**src/rtl/traffic_input_conditioner_pkg.sv**
```systemverilog
// Shared traffic definitions: emergency FSM encoding, parameter defaults and
// the priority helper used by the input conditioner.
package traffic_input_conditioner_pkg;

    localparam int unsigned DEF_SHORT_CYC = 5;
    localparam int unsigned DEF_LONG_CYC  = 15;
    localparam int unsigned DEF_DEB_CYC   = 4;
    localparam int unsigned DEF_EMG_HOLD  = 20;
    localparam int unsigned NUM_LINES     = 4;

    typedef enum logic [0:0] {
        EMG_IDLE  = 1'b0,
        EMG_GRANT = 1'b1
    } emg_state_t;

    // One-hot of the lowest set bit; line 1 (bit 0) has the highest priority.
    function automatic logic [NUM_LINES-1:0] lowest_set(input logic [NUM_LINES-1:0] req);
        return req & (~req + NUM_LINES'(1));
    endfunction

endpackage

```
**src/rtl/btn_debounce.sv**
```systemverilog
// Two-flop synchronizer followed by a counter debouncer for one raw button.
module btn_debounce
    import traffic_input_conditioner_pkg::*;
#(
    parameter int unsigned DEB_CYC = DEF_DEB_CYC
) (
    input  logic clk,
    input  logic reset,
    input  logic btn,
    output logic state
);

    localparam int unsigned CNT_W = (DEB_CYC > 1) ? $clog2(DEB_CYC) : 1;

    logic [1:0]       sync_q;
    logic [CNT_W-1:0] cnt_q;

    // Count consecutive synchronized samples that disagree with the debounced state.
    always_ff @(posedge clk or posedge reset) begin
        if (reset) begin
            sync_q <= '0;
            cnt_q  <= '0;
            state  <= 1'b0;
        end else begin
            sync_q <= {sync_q[0], btn};
            if (sync_q[1] == state) begin
                cnt_q <= '0;
            end else if (cnt_q == CNT_W'(DEB_CYC - 1)) begin
                state <= sync_q[1];
                cnt_q <= '0;
            end else begin
                cnt_q <= cnt_q + CNT_W'(1);
            end
        end
    end

endmodule

```
**src/rtl/traffic_input_conditioner.sv**
```systemverilog
// Conditions four emergency buttons into one-at-a-time held requests and
// provides the short/long phase interval flags to the traffic controller.
module traffic_input_conditioner
    import traffic_input_conditioner_pkg::*;
#(
    parameter int unsigned SHORT_CYC = DEF_SHORT_CYC,
    parameter int unsigned LONG_CYC  = DEF_LONG_CYC,
    parameter int unsigned DEB_CYC   = DEF_DEB_CYC,
    parameter int unsigned EMG_HOLD  = DEF_EMG_HOLD
) (
    input  logic clk,
    input  logic reset,
    input  logic btn1,
    input  logic btn2,
    input  logic btn3,
    input  logic btn4,
    input  logic phase_start,
    output logic sw1,
    output logic sw2,
    output logic sw3,
    output logic sw4,
    output logic ts,
    output logic tl
);

    localparam int unsigned CNT_W  = $clog2(LONG_CYC + 1);
    localparam int unsigned HOLD_W = $clog2(EMG_HOLD + 1);

    logic [NUM_LINES-1:0] btn_raw;
    logic [NUM_LINES-1:0] deb;
    logic [NUM_LINES-1:0] deb_q;
    logic [NUM_LINES-1:0] rise_c;
    logic [NUM_LINES-1:0] pending_q;
    logic [NUM_LINES-1:0] clr_c;
    logic [NUM_LINES-1:0] sw_q;
    logic [NUM_LINES-1:0] sw_d;
    emg_state_t           state_q;
    emg_state_t           state_d;
    logic [HOLD_W-1:0]    hold_q;
    logic [HOLD_W-1:0]    hold_d;
    logic [CNT_W-1:0]     count_q;
    logic [CNT_W-1:0]     count_d;

    assign btn_raw = {btn4, btn3, btn2, btn1};

    for (genvar i = 0; i < NUM_LINES; i++) begin : g_deb
        btn_debounce #(
            .DEB_CYC (DEB_CYC)
        ) u_btn_debounce (
            .clk   (clk),
            .reset (reset),
            .btn   (btn_raw[i]),
            .state (deb[i])
        );
    end

    // Only debounced presses queue a request; releases are ignored.
    assign rise_c = deb & ~deb_q;

    always_ff @(posedge clk or posedge reset) begin
        if (reset) begin
            deb_q     <= '0;
            pending_q <= '0;
        end else begin
            deb_q     <= deb;
            pending_q <= (pending_q & ~clr_c) | rise_c;
        end
    end

    always_ff @(posedge clk or posedge reset) begin
        if (reset) begin
            state_q <= EMG_IDLE;
            hold_q  <= '0;
            sw_q    <= '0;
        end else begin
            state_q <= state_d;
            hold_q  <= hold_d;
            sw_q    <= sw_d;
        end
    end

    // Grant the highest-priority pending line and hold it without preemption.
    always_comb begin
        state_d = state_q;
        hold_d  = hold_q;
        sw_d    = sw_q;
        clr_c   = '0;
        case (state_q)
            EMG_IDLE: begin
                sw_d = '0;
                if (|pending_q) begin
                    state_d = EMG_GRANT;
                    hold_d  = HOLD_W'(EMG_HOLD);
                    sw_d    = lowest_set(pending_q);
                    clr_c   = lowest_set(pending_q);
                end
            end
            EMG_GRANT: begin
                if (hold_q == HOLD_W'(1)) begin
                    state_d = EMG_IDLE;
                    hold_d  = '0;
                    sw_d    = '0;
                end else begin
                    hold_d = hold_q - HOLD_W'(1);
                end
            end
            default: begin
                state_d = EMG_IDLE;
                hold_d  = '0;
                sw_d    = '0;
            end
        endcase
    end

    // Phase timer is held at zero for the whole emergency grant.
    always_comb begin
        count_d = count_q;
        if (phase_start || (state_d == EMG_GRANT)) begin
            count_d = '0;
        end else if (count_q != CNT_W'(LONG_CYC)) begin
            count_d = count_q + CNT_W'(1);
        end
    end

    always_ff @(posedge clk or posedge reset) begin
        if (reset) begin
            count_q <= '0;
            ts      <= 1'b0;
            tl      <= 1'b0;
        end else begin
            count_q <= count_d;
            ts      <= (count_d >= CNT_W'(SHORT_CYC));
            tl      <= (count_d >= CNT_W'(LONG_CYC));
        end
    end

    assign sw1 = sw_q[0];
    assign sw2 = sw_q[1];
    assign sw3 = sw_q[2];
    assign sw4 = sw_q[3];

endmodule

```
**config.mk**
```make
export PLATFORM = asap7
export DESIGN_NAME = traffic_input_conditioner
export DESIGN_NICKNAME = d
export VERILOG_FILES = /design/src/rtl/traffic_input_conditioner_pkg.sv /design/src/rtl/btn_debounce.sv /design/src/rtl/traffic_input_conditioner.sv
export SDC_FILE = /design/constraint.sdc
export NUM_CORES = 1
export LEC_CHECK = 0
export ABC_AREA = 0
export ABC_CLOCK_PERIOD_IN_PS = 180
export BUFFER_PORTS_ARGS = -buffer_cell BUFx2_ASAP7_75t_R
export CAP_MARGIN = 30
export CORE_MARGIN = 1
export CORE_UTILIZATION = 30
export CORNER = BC
export CTS_CLUSTER_DIAMETER = 8
export CTS_CLUSTER_SIZE = 25
export DETAILED_ROUTE_END_ITERATION = 6
export PLACE_DENSITY = 0.53
export REMOVE_ABC_BUFFERS = 1
export SYNTH_ARGS = -nofsm -noshare
export SYNTH_HDL_FRONTEND = slang
export SYNTH_SLANG_ARGS = --single-unit
```
**constraint.sdc**
```tcl
# times in ps, capacitances in fF
create_clock -name clk -period 180 [get_ports clk]
set_input_delay 36 -clock clk [delete_from_list [all_inputs] [get_ports clk]]
set_output_delay 36 -clock clk [all_outputs]
set_load 5 [all_outputs]
```
# ---- Yosys cells after proc, flatten, opt, wreduce, memory -nomap -nowiden
# Cells that the tools add are included.
dict set report totals {
  regBits 44
  word_cells 79
}
dict set report classes {
  n_mux 20
  addsub 7
  magnitude_cmp 2
  bitwise_logic 12
  eq_ne 12
  n_reduce_logical 6
}
# op n
set op_table {}
lappend op_table {{4-bit two-way mux} 5}
lappend op_table {{2-bit two-way mux} 8}
lappend op_table {{4-bit AND} 3}
lappend op_table {{4-bit NOT} 3}
lappend op_table {{5-bit two-way mux} 2}
lappend op_table {{5-bit one-hot mux with 2 select lines} 1}
lappend op_table {{2-bit by 1-bit adder with 2-bit output (second input constant)} 4}
lappend op_table {{4-bit by 1-bit adder with 4-bit output (second input constant)} 2}
lappend op_table {{2-bit == test (second input constant)} 4}
lappend op_table {{4-bit one-hot mux with 2 select lines} 1}
lappend op_table {{2-bit AND reduction} 4}
lappend op_table {{5-bit by 1-bit == test with 1-bit output (second input constant)} 1}
lappend op_table {{1-bit NOT} 5}
lappend op_table {{5-bit by 1-bit subtractor with 5-bit output (second input constant)} 1}
lappend op_table {{1-bit == test} 4}
lappend op_table {{4-bit by 3-bit greater-or-equal comparator with 1-bit output (second input constant)} 1}
lappend op_table {{4-bit greater-or-equal comparator (second input constant)} 1}
lappend op_table {{4-bit != test (second input constant)} 1}
lappend op_table {{4-bit OR} 1}
lappend op_table {{4-bit OR reduction} 1}
lappend op_table {{1-bit two-way mux} 2}
lappend op_table {{2-bit by 1-bit != test with 1-bit output (second input constant)} 1}
lappend op_table {{2-bit != test (second input constant)} 1}
lappend op_table {{1-bit one-hot mux with 2 select lines} 1}
lappend op_table {{1-bit logical OR} 1}

# ---- Longest topological paths before layout
# Gate-level depths: netlist of run 1.
dict set report depth {
  depth_word 8
  ltp_mapped 4
  ltp_nobuf 4
}

# ---- Hierarchy
# From an unflattened synthesis of run 1, not the netlist that was laid out.
dict set report unflattened {
  hier_cells 166
  area_unflattened_um2 28.154
}
# module cells_each seq_area_each_um2 area_per_inst_um2 n_inst
set by_module_without_submodules {}
lappend by_module_without_submodules {traffic_input_conditioner 102 9.098 16.082 1}
lappend by_module_without_submodules {btn_debounce 16 1.895 3.018 4}

# ---- Worst setup path before layout of run 1
# No wires, ideal clock.
dict set report synth_path {
  path_kind {register to register}
  start {reg pending_q[0]}
  end {reg count_q[2]}
  arrival_time_ps 144.2
  t_required_ps 165.2
  path_stages_with_launch 5
  n_path_buf 0
  slack_ps 21.0
  path_cell_list {DFFASRHQNx1 > AND4x2 > OR2x2 > AND3x1 > OA211x2}
}
dict set report synth_between {
  elab_chain_cells 5
}
# element line_no
set synth_rtl {}
lappend synth_rtl {{start, declared} traffic_input_conditioner.sv:33} ;# logic [NUM_LINES-1:0] pending_q;
lappend synth_rtl {{start signal, assigned} traffic_input_conditioner.sv:66} ;# pending_q <= (pending_q & ~clr_c) | rise_c;
lappend synth_rtl {{4-bit OR reduction} traffic_input_conditioner.sv:91} ;# if (|pending_q) begin
lappend synth_rtl {{1-bit two-way mux} traffic_input_conditioner.sv:91}
lappend synth_rtl {{1-bit one-hot mux with 2 select lines} traffic_input_conditioner.sv:88} ;# case (state_q)
lappend synth_rtl {{1-bit logical OR} traffic_input_conditioner.sv:118} ;# if (phase_start || (state_d == EMG_GRANT)) begin
lappend synth_rtl {{4-bit two-way mux} traffic_input_conditioner.sv:118}
lappend synth_rtl {{via count_d[2]} traffic_input_conditioner.sv:42} ;# logic [CNT_W-1:0] count_d;
lappend synth_rtl {{end signal, assigned} traffic_input_conditioner.sv:131} ;# count_q <= count_d;
lappend synth_rtl {{end, declared} traffic_input_conditioner.sv:41} ;# logic [CNT_W-1:0] count_q;
# The timed path passes the listed nets, and every way through them passes these cells.
# A chain may end at the register's enable or synchronous reset.

# ---- Worst setup path after layout of run 1
dict set report layout_path {
  start {reg pending_q[3]}
  end {reg count_q[2]}
}
# Same word-level chain as after synthesis.

==> impl_results.md, run 1 <==
* Synth warnings at 1
* CTS tree: built
* Worst reg2reg setup slack at 21 ps
* Core Area at 85.3 µm²
* First-pass detailed-route iteration total at 3
* Drt initial violations at 31
* #FFs+latches synth at 44
* Rel. slew slack at 68.7%
* Clock transition at the registers of the reported paths at 29 ps
* Type of the worst setup path: register to register
* CTS Hold Bufs at 4
* Number of setup buffers added after CTS at 0
* Gr ovfl total at 0
* Fillers at 409
* Vias/cell at 4.91
* Total Power at 1.24 mW
* Std cell rows at 34
* Sequential area share after synthesis at 64.1%
* Worst Max-Slew Pin Slew at 100 ps
* Fmax at 6280 MHz
* CP startpoint kind: register
* Clock root cell: BUFx2
* Main area contributors after synthesis: DFFASRHQNx1 (64%), XOR2x2 (4.9%), INVx1 (4.5%)
* Cell leakage power at 13.4 nW
* Hold crit path type: primary input to register
* CP max stage delay at 52 ps
* Final Setup Violations at 0
* Setup TNS at 0 ps
* Synth unique cells at 22
* RSZ-0062 raised after global routing: false
* Antenna Cells at 0
* Wire length per cell at 1.18 µm
* P per Cell Area at 38100 mW/mm²
* Top cell type's share of synthesized area at 64.1%
* Worst setup EP type: register
* First-pass GRT wire length at 573 µm
* Num Clock Sinks at 44
* CP max FO at 4
* CP arrival at 187 ps
* Worst path slowest cell: DFFASRHQNx1
* Worst-path cell chain: AND4x2 -> OR2x2 -> AND3x1 -> OA211x2
* Gr usage total at 3.55%
* Hold Fails Final Rpt at 0
* H-tree Lvls at 2
* DRC errors left at 0
* Die X at 11.3 µm
* PostCTS Resize Cnt at 0
* Clock Latency Late Sink at 41 ps
* CTS max path bufs at 2
* Post-route minimum period at 159 ps
* Layout Skew at 4.00 ps
* Hold WS at 3.32 ps
* Final HPWL DP at 262 µm
* Cells after Synth at 146
* Final slew viol count at 0
* Highest-count cells in the layout ignoring fill and taps: DFFASRHQNx1 (44), TIEHIx1 (44), INVx1 (27)
* Nets at 227
* Vias in the first global route at 1305
* Status: completed
* Detail Route Antenna Nets at 0
* P&R area growth vs syn at 25.3%
* Die height at 11.3 µm
* Vias at 1420
* Buffers added on ports at 12
* RD Place Congestion at 0.526
* Synth Cell Area at 26.0 µm²
* Share of layout cells above drive strength 1 at 27.1%
* Max Cap Viol at 0
* Initial core utilization at 30.5%
* Critical path required time at 208 ps
* IO Pins at 13
* Routed WL at 340 µm
* Tcrit/Tclk final at 88.4%
* Synthesized area per cell at 0.178 µm²
* Die area at 128 µm²
* Largest net degree at the start of global routing at 17
* CTS Buf Count at 5
* VDD IR-drop max at 6.84 mV
* Area leader, netlist: DFFASRHQNx1
## power by group
| part | total, mW | leakage [nW] | switching (mW) | internal, mW |
|---|---|---|---|---|
| logic | 0.468 | 7.78 | 0.227 | 0.241 |
| clock network | 0.206 | 0.560 | 0.124 | 0.0825 |
| registers | 0.569 | 5.08 | 0.0841 | 0.485 |
| total | 1.24 | 13.4 | 0.435 | 0.808 |
## synthesized netlist by cell type
cell	number
AOI211x1	1
DFFASRHQNx1	44
OAI22x1	4
AND3x1	4
OAI21x1	2
TIEHIx1	1
XOR2x2	8
OR2x2	2
AND2x2	11
OA211x2	1
INVx1	27
AO31x2	1
NOR2x1	11
OR4x1	1
OA21x2	4
NAND2x1	6
AO22x1	4
AOI21x1	6
AO21x1	2
NAND3x1	1
AND4x2	1
OR3x1	4
## kinds of logic (layout without fill, tap and decap cells)
kind of cell    after synthesis  count (layout)  share of synthesized area [%]
compound gates               25              25                           12.1
xor+xnor                      8               8                           4.93
buf+inv                      27              59                           4.54
flops                        44              44                           64.1
other cells                   1              44                          0.168
simple gates                 41              41                           14.2
## worst max-delay path: cells and delay by family, from the launching register on
family / cells / cell delay [ps]
compound gates: 1 / 20
flops: 1 / 52
simple gates: 3 / 75
## registers in the layout, indices dropped and copies added (netlist names)
signal and cells:
sw_q 4, tl 1, g_deb.u_btn_debounce.sync_q 8, g_deb.u_btn_debounce.state 4, pending_q 4, state_q 1, deb_q 4, hold_q 5
g_deb.u_btn_debounce.cnt_q 8, count_q 4, ts 1
## metrics by stage
step	area [µm²]	setup WS, ps	instances	utilization, %
finish	32.6	20.8	289	38.3
CTS	32.5	21.1	287	38.1
detailed placement	31.4	26.0	275	36.9
floorplan	27.9	21.0	189	-
global placement	31.4	27.2	275	36.9
global route	32.6	15.8	289	38.3
## final cells by class
type | count | area (µm²) | area share (%)
clock buffer | 6 | 0.598 | 1.83
clock inverter | 2 | 0.160 | 0.492
inverter | 27 | 1.18 | 3.62
multi-input combinational | 74 | 8.14 | 24.9
sequential | 44 | 16.7 | 51.1
tap | 68 | 1.98 | 6.08
tie | 44 | 1.92 | 5.90
timing repair buffer | 24 | 1.95 | 5.99
## path summary, 6_finish.rpt
| check | startpoint | to | depth (start not counted) |
|---|---|---|---|
| max reg2reg | pending_q[3]$_DFF_PP0_ | count_q[2]$_DFF_PP0_ | 4 |
| max | pending_q[3]$_DFF_PP0_ | count_q[2]$_DFF_PP0_ | 4 |
| min in group asynchronous | reset | g_deb[1].u_btn_debounce.sync_q[0]$_DFF_PP0_ | 2 |
| min | btn4 | g_deb[3].u_btn_debounce.sync_q[0]$_DFF_PP0_ | 2 |
| min reg2reg | g_deb[1].u_btn_debounce.sync_q[0]$_DFF_PP0_ | g_deb[1].u_btn_debounce.sync_q[1]$_DFF_PP0_ | 1 |
| max in group asynchronous | reset | g_deb[3].u_btn_debounce.cnt_q[0]$_DFF_PP0_ | 3 |
## per-layer routing
| layer | track usage, % | vias up | wire length (µm) |
|---|---|---|---|
| M3 | 6.55 | 39 | 164 |
| M5 | 1.03 | 0 | 6 |
| M6 | 0 | 0 | 0 |
| M2 | 8.26 | 810 | 145 |
| M7 | 0 | - | 0 |
| M4 | 1.73 | 9 | 23 |
| M1 | - | 562 | - |
Power figures use the tool's default switching activity.
==> run 2, diff against run 1 <==
Settings changed: CORE_MARGIN 1 to 1.5.
==> impl_results.md, run 2 (synthesis gave the netlist of run 1 again) <==
* Grt M2 use at 6.56% (was 8.26%)
* Number of setup buffers added after CTS at 0 (unchanged)
* P per Cell Area at 38200 mW/mm² (was 38100 mW/mm²)
* First-pass GRT wire length at 608 µm (was 573 µm)
* Rel. slew slack at 66.9% (was 68.7%)
* RD Place Congestion at 0.499 (was 0.526)
* Die X at 12.3 µm (was 11.3 µm)
* Die height at 12.3 µm (was 11.3 µm)
* Final HPWL DP at 258 µm (was 262 µm)
* Setup TNS at 0 ps (unchanged)
* Status: completed (unchanged)
* Vias/cell at 5.00 (was 4.91)
* Worst reg-to-reg path cell count at 4 (unchanged)
* M4 Use GR at 1.55% (was 1.73%)
* Wire length per cell at 1.20 µm (was 1.18 µm)
* Worst reg2reg setup slack at 21 ps (about the same)
* Clock root cell: BUFx2 (unchanged)
* GRT busiest layer: M2 (unchanged)
* GR Util M3 at 6.12% (was 6.55%)
* CP startpoint kind: register (unchanged)
* Critical path required time at 207 ps (was 208 ps)
* Highest-count cells in the layout ignoring fill and taps: DFFASRHQNx1 (44), TIEHIx1 (44), INVx1 (27) (unchanged)
* Buffers added on ports at 12 (unchanged)
* Std cell rows at 34 (unchanged)
* Die area at 152 µm² (was 128 µm²)
* Max Cap Viol at 0 (unchanged)
* Initial core utilization at 30.5% (unchanged)
* Multi-input gate area in the final layout at 8.14 µm² (unchanged)
* Cell leakage power at 13.1 nW (was 13.4 nW)
* Gr usage total at 3.09% (was 3.55%)
* FF+latch area at 16.7 µm² (unchanged)
* Fillers at 439 (was 409)
* Worst Max-Slew Pin Slew at 106 ps (was 100 ps)
* Gr ovfl total at 0 (unchanged)
* CTS Buf Count at 5 (unchanged)
* Fmax at 6300 MHz (was 6280 MHz)
* FF-to-FF End: count_q[2]$_DFF_PP0_ (unchanged)
* CP arrival at 186 ps (was 187 ps)
* Cell Area, Placed at 31.2 µm² (was 31.4 µm²)
* DRC errors left at 0 (unchanged)
* VDD IR-drop max at 8.47 mV (was 6.84 mV)
* CP startpoint: pending_q[3]$_DFF_PP0_ (unchanged)
* Placed cells at 274 (was 275)
* CP max FO at 4 (unchanged)
* Detail Route Antenna Nets at 0 (unchanged)
* Clock transition at the registers of the reported paths at 26 ps (was 29 ps)
* Post-route design area at 32.2 µm² (was 32.6 µm²)
* Vias in the first global route at 1418 (was 1305)
* CTS max path bufs at 2 (unchanged)
* Worst setup EP type: register (unchanged)
* Nets at 224 (was 227)
* P&R area growth vs syn at 23.6% (was 25.3%)
* Hold crit path type: primary input to register (unchanged)
* Hold Fails Final Rpt at 0 (unchanged)
* Largest registers: g_deb.u_btn_debounce.cnt_q (8), g_deb.u_btn_debounce.sync_q (8), hold_q (5) (unchanged)
* Post-route minimum period at 159 ps (about the same)
* H-tree Lvls at 2 (unchanged)
* Final Non-Filler Cells at 285 (was 289)
* Worst r2r src: pending_q[3]$_DFF_PP0_ (unchanged)
* Layout Skew at 3.47 ps (was 4.00 ps)
* Crit path to: count_q[2]$_DFF_PP0_ (unchanged)
* CTS tree: built (unchanged)
* RSZ-0062 raised after global routing: false (unchanged)
* Final slew viol count at 0 (unchanged)
* Clock Latency Late Sink at 39 ps (was 41 ps)
* IO Pins at 13 (unchanged)
* Final Setup Violations at 0 (unchanged)
* Drt initial violations at 52 (was 31)
* Post-route core utilization at 37.7% (was 38.3%)
* Total Power at 1.23 mW (was 1.24 mW)
* Share of layout cells above drive strength 1 at 25.8% (was 27.1%)
* First-pass detailed-route iteration total at 2 (was 3)
* Num Clock Sinks at 44 (unchanged)
* Routed WL at 341 µm (was 340 µm)
* Largest net degree at the start of global routing at 45 (was 17)
* Type of the worst setup path: register to register (unchanged)
* Vias at 1425 (was 1420)
* Tcrit/Tclk final at 88.2% (was 88.4%)
* Core Area at 85.3 µm² (unchanged)
* Antenna Cells at 0 (unchanged)
==> run 2: worst min path at each step <==
stage / startpoint / end / slack [ps] / cells after the start
4_1_cts: btn2 / g_deb[1].u_btn_debounce.sync_q[0]$_DFF_PP0_ / 4 / 2
6_report: btn4 / g_deb[3].u_btn_debounce.sync_q[0]$_DFF_PP0_ / 5 / 2
2_1_floorplan: btn1 / g_deb[0].u_btn_debounce.sync_q[0]$_DFF_PP0_ / 26 / 0
3_3_place_gp: g_deb[3].u_btn_debounce.sync_q[0]$_DFF_PP0_ / g_deb[3].u_btn_debounce.sync_q[1]$_DFF_PP0_ / 31 / 1
3_5_place_dp: g_deb[1].u_btn_debounce.sync_q[0]$_DFF_PP0_ / g_deb[1].u_btn_debounce.sync_q[1]$_DFF_PP0_ / 31 / 1
5_1_grt: btn3 / g_deb[2].u_btn_debounce.sync_q[0]$_DFF_PP0_ / 2 / 2
==> run 2: power breakdown <==
part	internal, mW	leakage [nW]	switching, mW	total, mW
registers	0.485	5.08	0.0842	0.569
logic	0.238	7.49	0.228	0.466
clock network	0.0823	0.489	0.110	0.192
total	0.806	13.1	0.422	1.23
==> run 2: what timing repair did <==
item                      4_1_cts  5_1_grt
hold buffers                    4        0
hold endpoints to repair        4        0
gates resized for setup         0        0
==> run 2: cell type report <==
cell class              count  area share (%)
inverters                  27            3.67
well taps                  68            6.16
clock buffers               7            2.08
repair buffers             21            4.98
tie cells                  44            5.98
multi-input cells          74            25.3
flip-flops and latches     44            51.8
==> run 2: per-layer routing <==
| layer | wire (µm) | part of all wire [%] |
|---|---|---|
| M7 | 0 | 0 |
| M2 | 145 | 43 |
| M3 | 163 | 48 |
| M4 | 25 | 7.3 |
| M6 | 0 | 0 |
| M5 | 6 | 1.8 |
==> run 2: critical path: stages, from the launching register on <==
cell         delay (ps)
DFFASRHQNx1          52
AND4x2               33
OR2x2                21
AND3x1               21
OA211x2              20
==> run 2: stage by stage <==
step,hold slack (ps),setup slack (ps)
after floorplan,26.0,21.0
after global placement,30.9,27.5
after detailed placement,31.3,25.0
after CTS,3.58,21.6
after global routing,1.99,18.4
final,4.85,21.2
==> run 3, diff against run 2 <==
Settings changed: CORE_UTILIZATION 30 to 42, PLACE_DENSITY 0.53 to 0.67.
==> impl_results.md, run 3 (synthesis gave the netlist of run 1 again) <==
* Status: completed (unchanged)
* Initial core utilization at 44.0% (was 30.5%)
* Combinational share of power at 37.3% (was 38.0%)
* Fillers at 290 (was 439)
* Die X at 10.9 µm (was 12.3 µm)
* RSZ-0062 raised after global routing: false (unchanged)
* Gr usage total at 3.66% (was 3.09%)
* Setup TNS at 0 ps (unchanged)
* Routed WL at 318 µm (was 341 µm)
* CP startpoint kind: register (unchanged)
* Drt initial violations at 49 (was 52)
* PostCTS Resize Cnt at 0 (unchanged)
* CP arrival at 191 ps (was 186 ps)
* Post-route core utilization at 53.7% (was 37.7%)
* M2 WL at 131 µm (was 145 µm)
* CTS max path bufs at 2 (unchanged)
* IO Pins at 13 (unchanged)
* Max Cap Viol at 0 (unchanged)
* CP max stage delay at 54 ps (was 52 ps)
* Hold Fails Final Rpt at 0 (unchanged)
* M3 Routed Length at 155 µm (was 163 µm)
* Final Non-Filler Cells at 273 (was 285)
* CP delay by family, top: simple AND/OR/NAND/NOR gates (unchanged)
* Net Sw Power at 430 µW (was 422 µW)
* DRC errors left at 0 (unchanged)
* Sw Share at 35.2% (was 34.4%)
* Clock root cell: BUFx2 (unchanged)
* Sequential share of power at 46.9% (was 46.4%)
* VDD IR-drop max at 7.68 mV (was 8.47 mV)
* Post-route minimum period at 163 ps (was 159 ps)
* Worst setup EP type: register (unchanged)
* Hold crit path type: primary input to register (unchanged)
* Worst-path cell chain: AND4x2 -> OR2x2 -> AND3x1 -> OA211x2 (unchanged)
* Critical path required time at 208 ps (was 207 ps)
* P&R area growth vs syn at 22.1% (was 23.6%)
* RD Place Congestion at 0.522 (was 0.499)
* Final slew viol count at 0 (unchanged)
* FF+latch area at 16.7 µm² (unchanged)
* Tcrit/Tclk final at 90.6% (was 88.2%)
* CP bufs+invs at 0 (unchanged)
* Vias in the first global route at 1342 (was 1418)
* Die height at 10.9 µm (was 12.3 µm)
* Cell leakage power at 13.0 nW (was 13.1 nW)
* Core Area at 59.2 µm² (was 85.3 µm²)
* CTS tree: built (unchanged)
* Largest registers: g_deb.u_btn_debounce.cnt_q (8), g_deb.u_btn_debounce.sync_q (8), hold_q (5) (unchanged)
* Antenna Cells at 0 (unchanged)
* Share of layout cells above drive strength 1 at 25.8% (unchanged)
* Highest-count cells in the layout ignoring fill and taps: DFFASRHQNx1 (44), TIEHIx1 (44), INVx1 (27) (unchanged)
* CTS Buf Count at 5 (unchanged)
* Final HPWL DP at 241 µm (was 258 µm)
* First-pass detailed-route iteration total at 2 (unchanged)
* Buffers added on ports at 12 (unchanged)
* Die area at 118 µm² (was 152 µm²)
* First-pass GRT wire length at 579 µm (was 608 µm)
* Clock share of power at 15.8% (was 15.6%)
* Internal Pwr Total at 790 µW (was 806 µW)
* Fmax at 6130 MHz (was 6300 MHz)
* H-tree Lvls at 2 (unchanged)
* Vias/cell at 5.10 (was 5.00)
* Rel. slew slack at 68.4% (was 66.9%)
* Type of the worst setup path: register to register (unchanged)
* Worst path slowest cell: DFFASRHQNx1 (unchanged)
* Largest net degree at the start of global routing at 45 (unchanged)
* P per Cell Area at 38400 mW/mm² (was 38200 mW/mm²)
* Worst reg2reg setup slack at 17 ps (was 21 ps)
* Wire length per cell at 1.16 µm (was 1.20 µm)
* Clock Latency Late Sink at 40 ps (was 39 ps)
* Nets at 223 (was 224)
* Num Clock Sinks at 44 (unchanged)
* Worst Max-Slew Pin Slew at 101 ps (was 106 ps)
* Gr ovfl total at 0 (unchanged)
* Multi-input gate area in the final layout at 8.14 µm² (unchanged)
* Std cell rows at 28 (was 34)
* Final Setup Violations at 0 (unchanged)
* CP max FO at 4 (unchanged)
* Detail Route Antenna Nets at 0 (unchanged)
* Placed cells at 261 (was 274)
* M4 WL post-DR at 24 µm (was 25 µm)
* Clock transition at the registers of the reported paths at 30 ps (was 26 ps)
* Layout Skew at 4.35 ps (was 3.47 ps)
* Vias at 1392 (was 1425)
run 3: routing by layer:
layer	GRT usage, %	vias up	part of all wire [%]
M7	0	-	0
M2	8.10	784	41
M6	0	0	0
M1	-	554	-
M4	1.86	8	7.5
M3	6.91	46	49
M5	1.10	0	1.6
run 3: repair_timing:
item                                   in CTS  in global routing
hold buffers                                4                  0
setup buffers                               0                  0
endpoints found under the hold margin       4                  0
run 3: area by class of cell:
type	count	share of cell area, %
clock buffers	6	1.70
clock inverters	2	0.550
inverters	27	3.72
multi-input cells	74	25.6
flip-flops and latches	44	52.5
well taps	56	5.14
tie cells	44	6.06
repair buffers	20	4.77
run 3: worst register-to-register path: stages, from the launching register on:
cell and delay [ps]:
DFFASRHQNx1 54, AND4x2 35, OR2x2 21, AND3x1 20
OA211x2 20
run 3: path summary, 6_finish.rpt:
check,startpoint,to,cells after the start
worst max register to register,pending_q[1]$_DFF_PP0_,count_q[2]$_DFF_PP0_,4
worst max-delay path,pending_q[1]$_DFF_PP0_,count_q[2]$_DFF_PP0_,4
worst min-delay path,btn3,g_deb[2].u_btn_debounce.sync_q[0]$_DFF_PP0_,2
max in group asynchronous,reset,hold_q[4]$_DFFE_PP0P_,3
worst min register to register,g_deb[0].u_btn_debounce.sync_q[0]$_DFF_PP0_,g_deb[0].u_btn_debounce.sync_q[1]$_DFF_PP0_,1
min in group asynchronous,reset,hold_q[3]$_DFFE_PP0P_,3
run 3: per-stage QoR:
stage	hold WS, ps	total power, mW	area (µm²)	worst slack [ps]
global route	1.48	1.27	31.8	11.4
global placement	31.3	1.03	30.8	24.4
finish	3.27	1.22	31.8	16.9
CTS	2.69	1.23	31.8	16.1
floorplan	26.0	0.976	27.9	21.0
detailed placement	31.6	1.04	30.8	21.5
run 3: power groups by stage:
stage          Combinational, mW  Sequential (mW)  Clock (mW)
3_5_place_dp               0.456            0.584           0
6_report                   0.455            0.572       0.192
4_1_cts                    0.459            0.573       0.197
3_3_place_gp               0.453            0.581           0
5_1_grt                    0.480            0.581       0.206
2_1_floorplan              0.392            0.583           0
